[src/rtl/vga_pixel_pipeline.sv]
// Three-strobe pixel pipeline after the VGA timing core: framebuffer address generation,
// indexed read capture, palette lookup to 6:6:6 RGB, with matching hsync/vsync delay.
module vga_pixel_pipeline #(
    parameter int unsigned FB_WIDTH = 160,
    parameter int unsigned X_SHIFT  = 2,
    parameter int unsigned Y_SHIFT  = 2,
    parameter int unsigned ADDR_W   = 15
) (
    input  logic              i_clk,
    input  logic              i_reset,
    input  logic              i_pixel_en,
    input  logic [9:0]        i_x_pixel,
    input  logic [9:0]        i_y_pixel,
    input  logic              i_drawing,
    input  logic              i_hsync,
    input  logic              i_vsync,
    output logic [ADDR_W-1:0] o_fb_addr,
    output logic              o_fb_rd,
    input  logic [3:0]        i_fb_data,
    input  logic              i_pal_we,
    input  logic [3:0]        i_pal_idx,
    input  logic [17:0]       i_pal_data,
    output logic [5:0]        o_red,
    output logic [5:0]        o_green,
    output logic [5:0]        o_blue,
    output logic              o_hsync,
    output logic              o_vsync
);

    localparam int unsigned COORD_W = 10;
    localparam int unsigned IDX_W   = 4;
    localparam int unsigned CH_W    = 6;
    localparam int unsigned PAL_W   = 3 * CH_W;
    localparam int unsigned PAL_N   = 16;
    localparam logic [COORD_W-1:0] Y_MASK = COORD_W'((1 << Y_SHIFT) - 1);

    function automatic logic [PAL_W-1:0] grey_entry(input logic [IDX_W-1:0] k);
        logic [CH_W-1:0] g;
        g = {k, k[3:2]};
        return {g, g, g};
    endfunction

    logic [ADDR_W-1:0] rb;
    logic [ADDR_W-1:0] rb_next;
    logic [ADDR_W-1:0] addr_next;

    logic [IDX_W-1:0]  idx_s2;
    logic              draw_s2;
    logic              hs_s1, vs_s1, hs_s2, vs_s2;
    logic              sync_primed;
    logic [PAL_W-1:0]  pal [PAL_N];

    // Row base advances by one framebuffer row at the first line of each scaled row.
    always_comb begin
        rb_next = rb;
        if (i_drawing && (i_x_pixel == '0)) begin
            if (i_y_pixel == '0) begin
                rb_next = '0;
            end else if ((i_y_pixel & Y_MASK) == '0) begin
                rb_next = rb + ADDR_W'(FB_WIDTH);
            end
        end
        addr_next = rb_next + ADDR_W'(i_x_pixel >> X_SHIFT);
    end

    // Stage 1: address generation.
    always_ff @(posedge i_clk) begin
        if (i_reset) begin
            rb        <= '0;
            o_fb_addr <= '0;
            o_fb_rd   <= 1'b0;
        end else if (i_pixel_en) begin
            rb        <= rb_next;
            o_fb_addr <= addr_next;
            o_fb_rd   <= i_drawing;
        end
    end

    // Stages 2 and 3: index capture and palette lookup.
    always_ff @(posedge i_clk) begin
        if (i_reset) begin
            idx_s2  <= '0;
            draw_s2 <= 1'b0;
            o_red   <= '0;
            o_green <= '0;
            o_blue  <= '0;
        end else if (i_pixel_en) begin
            idx_s2  <= i_fb_data;
            draw_s2 <= o_fb_rd;
            if (draw_s2) begin
                {o_red, o_green, o_blue} <= pal[idx_s2];
            end else begin
                {o_red, o_green, o_blue} <= '0;
            end
        end
    end

    // Sync delay line; the first strobe after reset fills it with the sampled inactive level.
    always_ff @(posedge i_clk) begin
        if (i_reset) begin
            hs_s1       <= 1'b1;
            vs_s1       <= 1'b1;
            hs_s2       <= 1'b1;
            vs_s2       <= 1'b1;
            o_hsync     <= 1'b1;
            o_vsync     <= 1'b1;
            sync_primed <= 1'b0;
        end else if (i_pixel_en) begin
            sync_primed <= 1'b1;
            hs_s1       <= i_hsync;
            vs_s1       <= i_vsync;
            if (!sync_primed) begin
                hs_s2   <= i_hsync;
                vs_s2   <= i_vsync;
                o_hsync <= i_hsync;
                o_vsync <= i_vsync;
            end else begin
                hs_s2   <= hs_s1;
                vs_s2   <= vs_s1;
                o_hsync <= hs_s2;
                o_vsync <= vs_s2;
            end
        end
    end

    // Palette registers; a same-cycle lookup sees the pre-write value.
    always_ff @(posedge i_clk) begin
        if (i_reset) begin
            for (int unsigned k = 0; k < PAL_N; k++) begin
                pal[IDX_W'(k)] <= grey_entry(IDX_W'(k));
            end
        end else if (i_pal_we) begin
            pal[i_pal_idx] <= i_pal_data;
        end
    end

endmodule

[config.mk]
export PLATFORM = asap7
export DESIGN_NAME = vga_pixel_pipeline
export DESIGN_NICKNAME = d
export VERILOG_FILES = /design/src/rtl/vga_pixel_pipeline.sv
export SDC_FILE = /design/constraint.sdc
export NUM_CORES = 1
export LEC_CHECK = 0
export BUFFER_PORTS_ARGS = -buffer_cell BUFx2_ASAP7_75t_R
export CAP_MARGIN = 20
export CORE_MARGIN = 1
export CORE_UTILIZATION = 65
export CORNER = TC
export DETAILED_ROUTE_END_ITERATION = 10
export PLACE_DENSITY = 0.85
export SKIP_CTS_REPAIR_TIMING = 1
export SYNTH_ARGS = -nofsm -noshare
export SYNTH_HDL_FRONTEND = slang
export SYNTH_SLANG_ARGS = --single-unit
[constraint.sdc]
# times in ps, capacitances in fF
create_clock -name i_clk -period 1105 [get_ports i_clk]
set_input_delay 221 -clock i_clk [delete_from_list [all_inputs] [get_ports i_clk]]
set_output_delay 221 -clock i_clk [all_outputs]
set_load 1 [all_outputs]
Word level (Yosys, flattened, before mapping). Memories as Yosys holds them, arrays and structs flattened. A register that Yosys moved wholly into a read port is not among the register bits. Index checks and enable logic that the tools add are counted. Widths: inputs -> output; s select.

Add/sub/neg operators: 2. Muxes and demuxes: 20. Reductions and logical operators: 5.

Operator list (count): $mux 15 (3); $logic_not 10->1 (3); $mux 18 (1); $mux 6 (3); $reduce_or 18->1 (1); $add 15x8->15 (1); $add 15x8->15 const B (1); $mux 4 (3); $mux 1 (10); $logic_and 1x1->1 (1).

Flip-flop bits (word level): 61. RAM bits: 288. Logic and storage cells: 43. Memories: 1.

Memories: pal (words 16, width 18, read ports 1, clocked after memory_dff 1, wr ports 16, RTL line 51) `logic [PAL_W-1:0] pal [PAL_N];`.

Depth between registers and ports, before layout.
Depth after elaboration: 5. Mapped depth: 12. Depth with buffers taken out: 12.

Least setup slack after synthesis. OpenSTA, ideal clock, no wires.

Path kind: in2reg. From: input port i_x_pixel[9]. To: register o_fb_addr[13]. Library setup time: 20.0 ps. Arrival time: 561.3 ps. Required time: 1085.0 ps. Slack: 523.6 ps. Cell stages on the path: 12. Cells stage by stage: OR4x1 > NOR3x1 > AND3x1 > OR2x2 > FAx1 > OA22x2 > AOI22x1 > OA21x2 > AND2x2 > OA31x2 > OA31x2 > OA31x2.

Cells in the longest elaborated chain, start to end: 4.

Ends and longest elaborated chain: from (decl) (RTL line 12) `input logic [9:0] i_x_pixel,`; $logic_not 10->1 (RTL line 56) `if (i_drawing && (i_x_pixel == '0)) begin`; $logic_and 1x1->1 (RTL line 56); $mux 15 (RTL line 56); $add 15x8->15 * (RTL line 63) `addr_next = rb_next + ADDR_W'(i_x_pixel >> X_SHIFT);`; to (signal assigned) (RTL line 74) `o_fb_addr <= addr_next;`; to (decl) (RTL line 17) `output logic [ADDR_W-1:0] o_fb_addr,`.

Mark *: on every way between the ends. The rest lies on a longest branch, timed or not. A chain may end at the register's enable or synchronous reset.

==> results.json <==
{
  "overflow": 0,
  "grt_pass1_vias": 16460,
  "r2r_slack_ps": 587,
  "finish.utilization_pct": 68.59,
  "synth_compound_area_share_pct": 30.30,
  "multi_input_area_sq_um": 132.1,
  "clk_latency_ps": 105,
  "grt_max_degree": 115,
  "stdcell_area_sq_um": 269.4,
  "cp-start-kind": "primary input",
  "yosysTopAreaCellShare_pct": 39.64,
  "ff_latch_area_sq_um": 103.0,
  "syn_area_per_cell_sq_um": 0.1237,
  "grt-busiest-layer": "M2",
  "vias": 18940,
  "worstMarginPinSlew_ps": 246.2,
  "cts_tree": "done",
  "status": "finished clean",
  "rsz0062_at_grt": "false",
  "grt_use_total_pct": 13.80,
  "m4RoutedLength_microns": 813,
  "crit_required_ps": 1190,
  "synth_comb_area_leader": "compound AO/OA/AOI/OAI gates",
  "num_io_pins": 89,
  "ir_drop_v": 0.001317,
  "m3_usage_pct": 27.00,
  "grt_pass1_wl_mm": 8.686,
  "path_clk_slew_ps": 15,
  "crit_type": "in -> reg",
  "core_area_sq_um": 392.7,
  "route.m3.wl_mm": 2.662,
  "use_m2_pct": 34.48,
  "wl_m2_mm": 2.039,
  "cts_sinks": 353,
  "cts_max_level": 2,
  "yosysTopAreaCell": "DFFHQNx1",
  "synth_area_leaders": "DFFHQNx1 40%, OA21x2 13%, OA211x2 8.5%",
  "hold_viol": 0,
  "synth_fa_ha_area_share_pct": 0.2808,
  "hold_path_class": "reg -> reg",
  "dr.pass1.iters": 4,
  "period_share_pct": 50.71,
  "cp.depth": 6,
  "root_buffer": "BUFx4",
  "p_per_area_nw_per_um2": 2984,
  "diodes": 0,
  "cp_max_fo": 87,
  "antenna_left": 0,
  "cts_buffers": 43,
  "reg2reg_depth": 7,
  "critPathCaptureType": "register",
  "power_uw": 803.7,
  "synthesis.nets": 2153,
  "synth.most_common_cell": "DFFHQNx1",
  "cp_cell_sequence": "BUFx6f -> INVx3 -> AND2x2 -> AND3x1 -> NAND2x1 -> OA21x2",
  "synthTopCellsByCount": "353 x DFFHQNx1, 323 x OA21x2, 261 x INVx1",
  "first_iter_violations": 505,
  "worstReg2RegEnd": "o_blue[5]",
  "cpMaxStageDelayCell": "NAND2x1",
  "finalSetupViolCount": 0,
  "critPathCapture": "pal[10][3]",
  "p_leak_uw": 0.2630,
  "die_x_microns": 21.99,
  "synth_xor_area_share_pct": 0.8086,
  "synth_area_sq_um": 259.7,
  "ys_ff_latch": 353,
  "synthCells": 2099,
  "start_util_pct": 66.11,
  "die_area_sq_um": 483.4,
  "fmax_ghz": 1.785,
  "clock_skew_ps": 9.731,
  "layout_min_cycle_time_ps": 560.3,
  "dp_hpwl_mm": 3.521,
  "cts_max_path_buffers": 3,
  "path_delay_family": "simple AND/OR/NAND/NOR gates",
  "nFillCells": 2014,
  "tns_ps": 0,
  "synth-simple-area-share_pct": 19.50,
  "ys.flop_type": "DFFHQNx1",
  "vias_per_cell": 8.437,
  "use_m4_pct": 3.068,
  "maxSlewViolCount": 0,
  "place_congestion": 0.5741,
  "place_area_sq_um": 258.9,
  "port-buffer-count": 88,
  "drc_errors": 0,
  "finalWirelength_mm": 5.666,
  "drive_gt1_share_pct": 36.97,
  "yosysUniqueCellTypes": 35,
  "synth_warnings": 1,
  "syn2layout_area_growth_pct": 3.740,
  "drv_cap": 0,
  "yosysSeqAreaShare_pct": 39.64,
  "fp.dieH_microns": 21.99,
  "rows": 73,
  "fin_nets": 2125,
  "max_stage_delay_ps": 123,
  "async_flop_share_pct": 0,
  "max_slew_margin_pct": 23.07,
  "routedWlPerCell_microns": 2.524,
  "crit_buf_inv": 2,
  "critical_path_arrival_ps": 645,
  "cp-startpoint": "i_reset"
}
per-layer routing:
layer | vias up | part of all wire (%)
M3 | 1470 | 47
M5 | 0 | 2.7
M6 | 0 | 0
M7 | - | 0
M2 | 10240 | 36
M1 | 7078 | -
M4 | 150 | 14
placed cells by master, fill, tap and decap left out, types with 2 or more instances in the layout:
cell | Yosys | layout
DFFHQNx1 | 353 | 350
OA21x2 | 323 | 323
INVx1 | 261 | 259
OR3x1 | 224 | 224
OA211x2 | 190 | 190
NAND2x1 | 188 | 188
OAI21x1 | 119 | 119
BUFx2 | 175 | 102
AO21x1 | 74 | 74
AND2x2 | 42 | 42
BUFx8 | 0 | 39
NOR2x1 | 37 | 37
AND3x1 | 33 | 33
BUFx3 | 0 | 14
OR2x2 | 11 | 11
OR4x1 | 11 | 11
BUFx4f | 0 | 10
XNOR2x2 | 9 | 9
NOR3x1 | 6 | 6
OA31x2 | 5 | 5
BUFx4 | 0 | 5
OR5x1 | 4 | 4
NAND3x1 | 4 | 4
AND4x1 | 4 | 4
MAJx2 | 4 | 4
XOR2x2 | 3 | 3
AO31x2 | 3 | 3
AO32x1 | 3 | 3
BUFx6f | 1 | 3
OA22x2 | 2 | 2
AOI21x1 | 2 | 2
INVx3 | 0 | 2
DFFHQNx2 | 0 | 2
BUFx10 | 0 | 2
final cells by class:
type	instances	area share, %
timing repair buffer	104	2.972
clock inverter	1	0.02706
tap	146	1.581
multi-input combinational	1308	49.06
clock buffer	72	3.876
inverter	261	4.254
sequential	353	38.24
through the flow:
stage          setup WS [ps]  hold slack (ps)  cells
2_1_floorplan          523.6            52.58   2099
4_1_cts                566.9            55.15   2245
5_1_grt                544.0            55.79   2245
3_3_place_gp           463.5            54.91   2172
6_report               544.7            54.69   2245
3_5_place_dp           457.0            54.44   2172
kinds of logic after synthesis:
logic type | count (synthesis)
compound gates | 724
xor+xnor | 13
fa+ha+maj | 5
buf+inv | 438
flops | 353
simple gates | 566
sequential cells by signal, summed over array words and instances (netlist names), 4 cells and up, named ones only:
name and cells:
idx_s2 4, o_blue 6, o_fb_addr 15, o_green 6, o_red 6, pal 288, rb 15
worst min path at each step:
stage	start	to	cells after the start
floorplan	rb[0]	rb[0]	1
global placement	rb[0]	rb[0]	1
detailed placement	rb[0]	rb[0]	1
CTS	rb[0]	rb[0]	1
global route	rb[0]	rb[0]	1
finish	rb[0]	rb[0]	1
power breakdown:
group / switching [uW] / total [uW] / internal (uW)
clock: 135 / 308 / 173
combinational: 53.6 / 97.7 / 43.8
sequential: 6.77 / 398 / 391
Power figures use the tool's default switching activity.
